$ cat config.mk
export PLATFORM = ihp-sg13g2
export DESIGN_NAME = dmem_arbiter
export DESIGN_NICKNAME = d
export VERILOG_FILES = /design/src/rtl/dmem_arbiter.sv
export SDC_FILE = /design/constraint.sdc
export NUM_CORES = 1
export LEC_CHECK = 0
export BUFFER_PORTS_ARGS = -buffer_cell sg13g2_buf_4
export CORE_MARGIN = 24
export CORE_UTILIZATION = 51
export CTS_BUF_LIST = sg13g2_buf_4 sg13g2_buf_8 sg13g2_buf_16
export DETAILED_ROUTE_END_ITERATION = 7
export PLACE_DENSITY = 0.82
export SLEW_MARGIN = 25
export SYNTH_ARGS = -nofsm -noshare
export SYNTH_HDL_FRONTEND = slang
export SYNTH_SLANG_ARGS = --single-unit
$ cat constraint.sdc
create_clock -name clk -period 1.5 [get_ports clk]
set_clock_uncertainty 0.15 [all_clocks]
set_input_delay 0.15 -clock clk [delete_from_list [all_inputs] [get_ports clk]]
set_output_delay 0.15 -clock clk [all_outputs]
set_load 0.02 [all_outputs]
$ cat src/rtl/dmem_arbiter.sv
// Two-port (CPU/DMA) round-robin arbiter in front of a single-port data memory.
// Optional DMEM_ARB_CLEAR_ON_RESET_EN: zero-fill the memory after reset.
module dmem_arbiter #(
   parameter int ADDR_W = 16,
   parameter int DATA_W = 16,
   parameter int DEPTH  = 128
) (
   input  logic              clk,
   input  logic              reset,
   input  logic              req0,
   input  logic              req1,
   input  logic              we0,
   input  logic              we1,
   input  logic [ADDR_W-1:0] addr0,
   input  logic [ADDR_W-1:0] addr1,
   input  logic [DATA_W-1:0] wdata0,
   input  logic [DATA_W-1:0] wdata1,
   output logic              gnt0,
   output logic              gnt1,
   output logic [DATA_W-1:0] rdata0,
   output logic [DATA_W-1:0] rdata1,
   output logic              rvalid0,
   output logic              rvalid1,
   output logic              err0,
   output logic              err1,
   output logic              busy,
   output logic              mem_we,
   output logic [ADDR_W-1:0] mem_addr,
   output logic [DATA_W-1:0] mem_wdata,
   input  logic [DATA_W-1:0] mem_rdata
);

   typedef enum logic [1:0] {
      INIT,
      IDLE,
      ACCESS
   } state_t;

   localparam logic [ADDR_W:0]   LIMIT = (ADDR_W + 1)'(DEPTH);
   localparam logic [ADDR_W-1:0] LAST  = ADDR_W'(DEPTH - 1);

`ifdef DMEM_ARB_CLEAR_ON_RESET_EN
   localparam state_t RST_STATE = INIT;
`else
   localparam state_t RST_STATE = IDLE;
`endif

   state_t state;
   state_t state_nxt;

   // prio is the port that wins when both request at once
   logic prio;
   logic win;
   logic take;
   logic in_range;

   logic              a_port;
   logic              a_we;
   logic [ADDR_W-1:0] a_addr;
   logic [DATA_W-1:0] a_wdata;
   logic [ADDR_W-1:0] cnt;

   assign take     = (state == IDLE) && (req0 || req1);
   assign win      = (req0 && req1) ? prio : req1;
   assign in_range = {1'b0, a_addr} < LIMIT;

`ifdef DMEM_ARB_CLEAR_ON_RESET_EN
   assign busy = (state == INIT);
`else
   assign busy = 1'b0;
`endif

   // state register, clear counter, winner latch and round-robin pointer
   always_ff @(posedge clk or negedge reset) begin
      if (!reset) begin
         state   <= RST_STATE;
         cnt     <= '0;
         prio    <= 1'b0;
         a_port  <= 1'b0;
         a_we    <= 1'b0;
         a_addr  <= '0;
         a_wdata <= '0;
      end else begin
         state <= state_nxt;
         if (state == INIT) begin
            cnt <= cnt + ADDR_W'(1);
         end
         if (take) begin
            a_port  <= win;
            a_we    <= win ? we1 : we0;
            a_addr  <= win ? addr1 : addr0;
            a_wdata <= win ? wdata1 : wdata0;
            prio    <= ~win;
         end
      end
   end

   // next state: INIT sweeps once, ACCESS always lasts one cycle
   always_comb begin
      state_nxt = state;
      unique case (state)
         INIT: begin
            if (cnt == LAST) begin
               state_nxt = IDLE;
            end
         end
         IDLE: begin
            if (req0 || req1) begin
               state_nxt = ACCESS;
            end
         end
         ACCESS: begin
            state_nxt = IDLE;
         end
         default: begin
            state_nxt = RST_STATE;
         end
      endcase
   end

   // grant, error and memory drive; everything forced low while in reset
   always_comb begin
      gnt0      = 1'b0;
      gnt1      = 1'b0;
      err0      = 1'b0;
      err1      = 1'b0;
      mem_we    = 1'b0;
      mem_addr  = '0;
      mem_wdata = '0;
      if (reset) begin
         unique case (state)
            INIT: begin
               mem_we   = 1'b1;
               mem_addr = cnt;
            end
            ACCESS: begin
               gnt0      = ~a_port;
               gnt1      = a_port;
               err0      = ~a_port & ~in_range;
               err1      = a_port & ~in_range;
               mem_we    = a_we & in_range;
               mem_addr  = a_addr;
               mem_wdata = a_wdata;
            end
            default: begin
            end
         endcase
      end
   end

   // load data captured at the end of ACCESS, valid pulses the cycle after
   always_ff @(posedge clk or negedge reset) begin
      if (!reset) begin
         rdata0  <= '0;
         rdata1  <= '0;
         rvalid0 <= 1'b0;
         rvalid1 <= 1'b0;
      end else begin
         rvalid0 <= 1'b0;
         rvalid1 <= 1'b0;
         if (state == ACCESS && !a_we) begin
            if (a_port) begin
               rdata1  <= in_range ? mem_rdata : '0;
               rvalid1 <= 1'b1;
            end else begin
               rdata0  <= in_range ? mem_rdata : '0;
               rvalid0 <= 1'b1;
            end
         end
      end
   end

endmodule

==> metrics, run 1 <==
fillers around 370; RSZ-0062 raised after global routing true; Cell Area, Placed ~0.01 sq mm; core area around 0.014 sq mm; first-pass GRT wire length between 30000 and 40000 microns; H-Tree Depth 4; sequential share of the synthesized area between 50% and 60%; final non-filler cell area 0.01245 sq mm; Clk pin slew, worst setup/hold paths 0.04 ns; top cell type's share of synthesized area a little under three fifths; antenna violations before repair 0; pre-CTS setup slack about 0.11 ns; fin nets 830; Mapped Avg Cell Area between 15 and 20 sq um; synthesized instance count 433; Rel. slew slack a little under 90%; YS warnings 1; CTS tree done; critical path required time ~1.2 ns; HP Class input pin to register; Pwr Density just over 800 mW/mm^2; initial core utilization a little over half; worst-margin pin slew around 0.33 ns; GRT Overall Usage between 10% and 20%; clk sinks 87; Yosys reg bits just under 90; CP endpoint kind output port; area leader, netlist dfrbpq_1; P&R area growth vs syn 68.11%; Pleak ~270 nW; worst skew pair latency around 0.45 ns; Power Total 0.01036 W; CP Max Fanout 3; peak supply drop between 10 and 15 mV; Startpoint Class register; Avg WL per Cell about 34 microns; Sw Pwr 0.002770 W; mapped cell area between 0.007 and 0.008 sq mm; hold violation count in the final report 0; Top delay family on crit path simple AND/OR/NAND/NOR gates; die area about 0.028 sq mm; DRT Wirelength 25610 microns; antenna cells 0; max_cap viols 0; CP cell instances or4_1 > nor4_2 > buf_2 > buf_1 > nor2b_2 > buf_4; Die Y about 170 microns; die width 168.5 microns; Clk pwr share 23.3%; Via density slightly above 6; Root Driver buf_4; Slowest cell on crit path or4_1; status complete, but fails checks; Sw Share a little over a quarter; starting DRC count in detailed routing 339; Final Cycle Share 112.1%; failing checks max-fanout violations, negative setup slack; WS Path Type register to output port; Clock Tree Buf Depth 2; library cells used by synthesis 28; Mapped Nets between 500 and 600; CTS buffer count 17; Slew Viols, Final 0; DRT Pass-1 Iters 4; HPWL after DPL ~16000 microns; Sequential Area around 0.0043 sq mm; final worst setup slack -0.1822 ns; share of cells above drive strength 1 between 20% and 30%; largest net degree at the start of global routing 17; CP arrival ~1.4 ns; tap cells 0; number of I/O port buffers ~160; Pint 0.007591 W; via count between 4k and 5k; Seq pwr share between 40% and 50%; fin crit period 1.682 ns; critical path's largest stage delay between 0.2 and 0.25 ns; Multi-input gate area roughly 0.0026 sq mm; Post-DRT Antenna Nets 0; # IOs about 160; max-fanout violation count 1; combinational share of power slightly below 30%; Residual DRC 0; top cells by area, synth dfrbpq_1 58%, nand3_1 8.7%, a22oi_1 6.9%, nand2_1 4.2%, o21ai_1 3.9%; Rows 31; Final setup viols 29; Max Fclk just under 600 MHz; CP bufs+invs 3; residual overflow from global routing 0; GP Congestion between 0.6 and 0.7; vias in the first global route roughly 4.7k
## kinds of logic after synthesis
group                  share of synthesized area, %
AO/OA/AOI/OAI                                 11.39
XOR/XNOR                                      3.136
buffers and inverters                         7.496
flip-flops                                    57.55
multiplexers                                 0.2450
other                                       0.09799
AND/OR/NAND/NOR                               20.09
## registers in the layout, indices dropped and copies added (netlist names), 2 cells and up
signal / cells
state: 2
a_addr: 16
rdata0: 16
rdata1: 16
a_wdata: 16
cnt: 16
## Yosys cell counts
| cell type | number |
|---|---|
| a21o_1 | 2 |
| a21oi_1 | 2 |
| a22oi_1 | 47 |
| and2_1 | 20 |
| and3_1 | 2 |
| and4_1 | 3 |
| buf_1 | 20 |
| buf_2 | 8 |
| buf_8 | 3 |
| dfrbpq_1 | 87 |
| inv_1 | 49 |
| mux2_1 | 1 |
| nand2_1 | 43 |
| nand2b_1 | 5 |
| nand3_1 | 71 |
| nand4_1 | 5 |
| nor2_1 | 4 |
| nor2b_1 | 4 |
| nor3_1 | 2 |
| nor3_2 | 1 |
| nor4_1 | 1 |
| nor4_2 | 2 |
| o21ai_1 | 32 |
| or3_1 | 1 |
| or4_1 | 1 |
| tielo | 1 |
| xnor2_1 | 12 |
| xor2_1 | 4 |
## layout by cell type, fill, tap and decap left out, types with 19 or more instances in the layout
| cell | n |
|---|---|
| nand2_1 | 43 |
| and2_1 | 19 |
| buf_1 | 55 |
| buf_4 | 150 |
| inv_1 | 53 |
| a22oi_1 | 47 |
| dlygate4sd3_1 | 87 |
| nand3_1 | 71 |
| o21ai_1 | 32 |
| dfrbpq_1 | 82 |
## layout make-up
| class | count | area share (%) |
|---|---|---|
| flip-flops and latches | 87 | 34.30 |
| multi-input cells | 265 | 20.89 |
| clock inverters | 9 | 0.3934 |
| tie cells | 1 | 0.05828 |
| clock buffers | 17 | 5.944 |
| inverters | 49 | 2.244 |
| repair buffers | 323 | 36.17 |
## stage by stage
stage | util [%] | instances | hold slack [ns] | TNS (ns)
finish | 88.21 | 751 | 0.09243 | -1.678
global route | 88.21 | 751 | 0.06557 | -4.038
CTS | 87.44 | 749 | 0.01019 | -1.357
detailed placement | 69.95 | 624 | 0.1423 | 0
global placement | 69.95 | 624 | 0.1353 | 0
floorplan | - | 433 | 0.09684 | 0
## power groups by stage
| stage | Combinational, W | Sequential (W) | Clock [W] |
|---|---|---|---|
| 2_1_floorplan | 0.00118 | 0.00492 | 0 |
| 3_3_place_gp | 0.00240 | 0.00485 | 0 |
| 3_5_place_dp | 0.00246 | 0.00487 | 0 |
| 4_1_cts | 0.00286 | 0.00484 | 0.00241 |
| 5_1_grt | 0.00329 | 0.00495 | 0.00254 |
| 6_report | 0.00306 | 0.00488 | 0.00242 |
## routing by layer
| layer | vias to the layer above | wire length (microns) | global-route usage (%) |
|---|---|---|---|
| Metal5 | - | 34 | 0 |
| Metal4 | 4 | 2005 | 1.455 |
| Metal3 | 272 | 10450 | 16.61 |
| Metal2 | 2223 | 13120 | 31.44 |
| Metal1 | 2182 | - | - |
## repair_timing
item | 4_1_cts | 5_1_grt
hold endpoints to repair | 70 | 2
pin swaps | 12 | 3
setup buffers | 12 | 3
resized for setup | 31 | 24
endpoints found under the setup margin | 35 | 55
hold buffers | 87 | 1
## final timing paths
kind,end,cells past startpoint,slack [ns],startpoint
worst min-delay path,rdata0[14],4,0.09,mem_rdata[14]
min in group asynchronous,a_wdata[12],3,0.11,reset
worst max register to register,rdata0[12],7,0,a_addr[10]
max in group asynchronous,a_addr[15],4,0.72,reset
worst min register to register,rdata1[5],2,0.16,rdata1[5]
worst max-delay path,err1,6,-0.18,a_addr[10]
## worst reg2reg max path, stage delays in order, from the launching register on
cell and delay [ns]:
dfrbpq_2 0.19, or4_1 0.21, nor4_2 0.18, buf_2 0.13
buf_1 0.14, buf_4 0.15, nand3_1 0.09, o21ai_1 0.10
Power figures use the tool's default switching activity.
==> run 2: changes to the inputs <==
--- a/config.mk
+++ b/config.mk
@@ -6,9 +6,10 @@
 export NUM_CORES = 1
 export LEC_CHECK = 0
 export BUFFER_PORTS_ARGS = -buffer_cell sg13g2_buf_4
-export CORE_MARGIN = 24
+export CORE_ASPECT_RATIO = 1.2
 export CORE_UTILIZATION = 51
 export CTS_BUF_LIST = sg13g2_buf_4 sg13g2_buf_8 sg13g2_buf_16
+export CTS_CLUSTER_SIZE = 6
 export DETAILED_ROUTE_END_ITERATION = 7
 export PLACE_DENSITY = 0.82
 export SLEW_MARGIN = 25
==> run 2 against run 1 <==
  * Hold slack improved by 0.0031 ns
  * Combinational power is 8.5% higher
  * Largest cell class unchanged
  * Highest routed layer unchanged
  * Utilization up 3.0 points
  * The run still ends with max-fanout violations, negative setup slack unresolved
  * Clock-buffer cell count did not move
  * Flip-flop and latch count is the same
  * Clock power barely moved
  * Die area is 15% lower
  * Fmax is 1.0% higher
==> metrics, run 2 (synthesis gave the netlist of run 1 again) <==
share of cells above drive strength 1 31.35% (+2.5 points); Rows 34 (+9.7%); CP Max Fanout 3 (unchanged); vias in the first global route 4710 (+0.81%); routed wl Metal3 10640 microns (+1.8%); Clock Tree Buf Depth 2 (unchanged); hold violation count in the final report 0 (unchanged); antenna cells 0 (unchanged); H-Tree Depth 4 (unchanged); Startpoint Class register; Clk pin slew, worst setup/hold paths 0.04 ns (about the same); starting DRC count in detailed routing 519 (+53%); Final setup viols 33 (+14%); CP arrival 1.36 ns (-0.02 ns); Avg WL per Cell 36.63 microns (+7.4%); tap cells 0 (unchanged); Root Driver buf_4; RSZ-0062 raised after global routing true; P&R area growth vs syn 73.16%; total negative setup slack -3.145 ns (-1.467 ns); via count 5053 (+7.9%); fin nets 835 (+0.60%); CP endpoint kind output port; GP Congestion 0.5873 (-3.4%); final non-filler cell area 0.01283 sq mm (+3.0%); # IOs 158 (unchanged); fin crit period 1.665 ns (-0.01740 ns); worst skew pair latency 0.46 ns (about the same); commonest non-fill, non-tap cells in the layout 125 x buf_4, 86 x dlygate4sd3_1, 80 x dfrbpq_1, 71 x nand3_1, 58 x buf_1; WS Path Type register to output port; max-fanout violation count 1 (unchanged); number of I/O port buffers 156 (unchanged); largest net degree at the start of global routing 17 (unchanged); die width 145.0 microns (-14%); antenna violations before repair 0 (unchanged); Hold WS 0.09555 ns (+0.003116 ns); die area 0.02422 sq mm (-15%); final worst setup slack -0.1648 ns (+0.01740 ns); Pwr Density 829.3 mW/mm^2 (-0.32%); max_cap viols 0 (unchanged); critical path required time 1.20 ns (about the same); GRT Overall Usage 13.59% (+1.7 points); failing checks max-fanout violations, negative setup slack; clk sinks 87 (unchanged); residual overflow from global routing 0 (unchanged); Slew Viols, Final 0 (unchanged); status complete, but fails checks; Max Fclk 600.7 MHz (+1.0%); peak supply drop 13.12 mV (+19%); DRT Pass-1 Iters 5 (+1); HPWL after DPL 15120 microns (-4.7%); CTS buffer count 17 (unchanged); CTS tree done; Post-DRT Antenna Nets 0 (unchanged); initial core utilization 52.67% (+0.20 points); Pleak 260.0 nW (-1.9%); worst-margin pin slew 0.3300 ns (+0.003972 ns); placed cells 624 (unchanged); Via density 6.684 (+7.2%); DRT Wirelength 27700 microns (+8.1%); most common cell after layout, fill and taps aside buf_4; final non-filler cell total 756 (+0.67%); Die Y 167.0 microns (-0.89%); core area 0.01407 sq mm (-0.37%); Final Cycle Share 111.0% (-1.2 points); first-pass GRT wire length 36540 microns (-2.3%); Metal4 WL post-DR 3286 microns (+64%); Residual DRC 0 (unchanged); Rel. slew slack 86.84% (-0.16 points); HP Class input pin to register; wl on Metal2 13670 microns (+4.2%); Cell Area, Placed 0.009887 sq mm (+0.11%)
[run 2: cell type report]
class,count,area [sq um]
Clock buffer,17,740.3
Clock inverter,9,48.99
Timing Repair Buffer,328,4844
Sequential cell,87,4275
Fill cell,307,1237
Multi-Input combinational cell,265,2635
Tie cell,1,7.258
Inverter,49,277.6
[run 2: repair_timing]
item                       in CTS  in global routing
pin swaps                      11                  6
resized for setup              36                 77
hold endpoints to repair       76                  0
setup buffers                  16                  8
hold buffers                   86                  0
setup endpoints to repair      35                 71
[run 2: per-layer routing]
| metal | global-route usage [%] | share of wire (%) | vias up |
|---|---|---|---|
| Metal3 | 18.23 | 38 | 429 |
| Metal2 | 37.13 | 49 | 2419 |
| Metal1 | - | - | 2190 |
| Metal4 | 1.651 | 12 | 15 |
| Metal5 | 0 | 0.35 | - |
[run 2: final timing paths]
check / depth (start not counted) / slack [ns] / startpoint / endpoint
min reg2reg: 2 / 0.16 / rdata0[12] / rdata0[12]
min in group asynchronous: 3 / 0.41 / reset / rdata0[11]
min: 4 / 0.1 / wdata0[10] / a_wdata[10]
max in group asynchronous: 5 / 0.26 / reset / cnt[15]
max reg2reg: 8 / -0.05 / state[0] / a_addr[3]
max: 6 / -0.16 / a_addr[14] / mem_we
[run 2: metrics by stage]
stage	util (%)	setup WS [ns]	total power [W]
2_1_floorplan	-	0.1790	0.006102
3_3_place_gp	70.29	0.1621	0.007229
3_5_place_dp	70.29	0.09059	0.007349
4_1_cts	88.05	-0.1391	0.01005
5_1_grt	91.20	-0.2512	0.01099
6_report	91.20	-0.1648	0.01064
[run 2: where the power goes]
group | internal [W] | switching (W)
clock | 0.00165 | 0.000759
sequential | 0.00445 | 0.000470
combinational | 0.00160 | 0.00171
[run 2: critical path, cell delays in order, from the launching register on]
cell and delay [ns]:
dfrbpq_1 0.21, or3_1 0.18, nor4_2 0.15, buf_2 0.12, nand4_1 0.08, nand2b_1 0.09
buf_8 0.09
==> run 3: changes to the inputs <==
--- a/config.mk
+++ b/config.mk
@@ -6,12 +6,14 @@
 export NUM_CORES = 1
 export LEC_CHECK = 0
 export BUFFER_PORTS_ARGS = -buffer_cell sg13g2_buf_4
+export CELL_PAD_IN_SITES_DETAIL_PLACEMENT = 0
+export CELL_PAD_IN_SITES_GLOBAL_PLACEMENT = 1
 export CORE_ASPECT_RATIO = 1.2
-export CORE_UTILIZATION = 51
+export CORE_UTILIZATION = 39
 export CTS_BUF_LIST = sg13g2_buf_4 sg13g2_buf_8 sg13g2_buf_16
 export CTS_CLUSTER_SIZE = 6
 export DETAILED_ROUTE_END_ITERATION = 7
-export PLACE_DENSITY = 0.82
+export PLACE_DENSITY_LB_ADDON = 0.1
 export SLEW_MARGIN = 25
 export SYNTH_ARGS = -nofsm -noshare
 export SYNTH_HDL_FRONTEND = slang
==> run 3 against run 2 <==
  * The flow still finishes with violations (max-fanout violations, negative setup slack)
  * Register-to-register slack improved by 0.08 ns
  * Final cell count fell by 0.53%
  * Via count fell by 18%
  * Routed wire length fell by 27%
  * Sequential power fell by 1%
  * Power fell by 6.7%
==> metrics, run 3 (synthesis gave the netlist of run 1 again) <==
share of cells above drive strength 1 27.66% (-3.7 points); RSZ-0062 raised after global routing true; starting DRC count in detailed routing 213 (-59%); Post-DRT Antenna Nets 0 (unchanged); CP Max Fanout 3 (unchanged); wl on Metal2 11370 microns (-17%); CTS buffer count 17 (unchanged); Seq pwr share 49.1% (+2.9 points); die width 160.8 microns (+11%); Clock Tree Buf Depth 2 (unchanged); via count 4132 (-18%); Residual DRC 0 (unchanged); worst-margin pin slew 0.3121 ns (-0.01787 ns); Rows 39 (+15%); number of I/O port buffers 156 (unchanged); DRT Pass-1 Iters 4 (-1); CP arrival 1.21 ns (-0.15 ns); Via density 5.495 (-18%); hold violation count in the final report 0 (unchanged); Pint 0.007445 W (-3.3%); fin nets 831 (-0.48%); Metal4 WL post-DR 384 microns (-88%); P&R area growth vs syn 65.93%; max_cap viols 0 (unchanged); most common cell after layout, fill and taps aside buf_4; H-Tree Depth 4 (unchanged); die area 0.02991 sq mm (+23%); antenna cells 0 (unchanged); Clk pwr share 23.6% (+1.0 points); first-pass GRT wire length 30770 microns (-16%); commonest non-fill, non-tap cells in the layout 162 x buf_4, 83 x dlygate4sd3_1, 82 x dfrbpq_1, 71 x nand3_1, 62 x buf_1; Root Driver buf_8; worst skew pair latency 0.30 ns (-0.16 ns); Pwr Density 807.0 mW/mm^2 (-2.7%); reg2reg path depth 12 (+4); status complete, but fails checks; antenna violations before repair 0 (unchanged); combinational share of power 27.3% (-3.9 points); Multi-input gate area 0.002595 sq mm (-1.5%); tap cells 0 (unchanged); CP endpoint err0; largest net degree at the start of global routing 17 (unchanged); Pleak 509.3 nW (+96%); failing checks max-fanout violations, negative setup slack; vias in the first global route 4484 (-4.8%); crit path launch a_addr[11]; WS Path Type register to output port; Max Fclk 661.5 MHz (+10%); Avg WL per Cell 26.89 microns (-27%); DRT Wirelength 20220 microns (-27%); initial core utilization 40.11% (-13 points); CP endpoint kind output port; Die Y 186.0 microns (+11%); Final setup viols 3 (-91%); CTS tree done; max-fanout violation count 1 (unchanged); total negative setup slack -0.02773 ns (+3.117 ns); Sequential Area 0.004271 sq mm (about the same); critical path required time 1.20 ns (about the same); fin crit period 1.512 ns (-0.1532 ns); r2r setup slk 0.03 ns (+0.08 ns); final worst setup slack -0.01162 ns (+0.1532 ns); HP Class input pin to register; Rel. slew slack 87.55% (+0.71 points); clk sinks 87 (unchanged); GP Congestion 0.5558 (-5.4%); routed wl Metal3 8472 microns (-20%); Clk pin slew, worst setup/hold paths 0.03 ns (about the same); Crit Reg-Reg Endpoint rdata1[4]; Hold WS 0.06223 ns (-0.03332 ns); Slew Viols, Final 0 (unchanged); Final Cycle Share 100.8% (-10 points); r2r startpoint a_addr[11]; Startpoint Class register; residual overflow from global routing 0 (unchanged); # IOs 158 (unchanged); fillers 875 (+190%); HPWL after DPL 14980 microns (-0.94%); Sw Pwr 0.002474 W (-16%); Sw Share 24.94% (-2.7 points); peak supply drop 11.19 mV (-15%); GRT Overall Usage 9.260% (-4.3 points); core area 0.01847 sq mm (+31%)
run 3: worst min path at each step:
stage,cells past startpoint,slack (ns),to,start
after floorplan,0,0.1,a_addr[0],reset
after global placement,1,0.14,cnt[5],cnt[5]
after detailed placement,2,0.14,rdata0[2],rdata0[2]
after CTS,4,0.05,a_addr[7],req1
after global routing,4,0.06,a_addr[7],req1
final,4,0.06,a_addr[7],req1
run 3: per-layer routing:
layer | up-vias | GRT usage (%) | share of wire [%]
Metal1 | 2186 | - | -
Metal2 | 1892 | 24.78 | 56
Metal3 | 54 | 13.61 | 42
Metal4 | 0 | 0.1082 | 1.9
Metal5 | - | 0 | 0
run 3: repair_timing:
action                                  4_1_cts  5_1_grt
setup buffers                                15        3
hold buffers                                 83        0
pin swaps                                     4        4
endpoints found under the setup margin       33       47
hold endpoints to repair                     66        0
gates resized for setup                      13       18
run 3: power groups by stage:
stage	Clock, W	Sequential (W)	Combinational, W
after global routing	0.00247	0.00494	0.00296
after floorplan	0	0.00492	0.00118
after detailed placement	0	0.00489	0.00246
after CTS	0.00237	0.00488	0.00266
final	0.00234	0.00487	0.00271
after global placement	0	0.00488	0.00243
run 3: area by class of cell:
type | instances | area share (%)
Clock buffer | 17 | 6.096
Multi-Input combinational cell | 265 | 21.11
Tie cell | 1 | 0.05904
Timing Repair Buffer | 324 | 35.42
Sequential cell | 87 | 34.75
Clock inverter | 9 | 0.3985
Inverter | 49 | 2.170
run 3: metrics by stage:
stage	cell area, sq um	instances	setup WS [ns]	utilization, %	total power (W)
floorplan	7408	433	0.1790	-	0.006102
detailed placement	9912	627	0.1033	53.67	0.007351
global route	12290	752	-0.1003	66.56	0.01037
CTS	12220	751	-0.01021	66.15	0.009912
global placement	9912	627	0.1218	53.67	0.007316
finish	12290	752	-0.01162	66.56	0.009920
run 3: critical path: stages (launching register included):
cell and delay, ns:
dfrbpq_2 0.19, or4_1 0.22, nor4_2 0.17, buf_2 0.15, buf_8 0.09, nor2b_2 0.03, buf_4 0.08
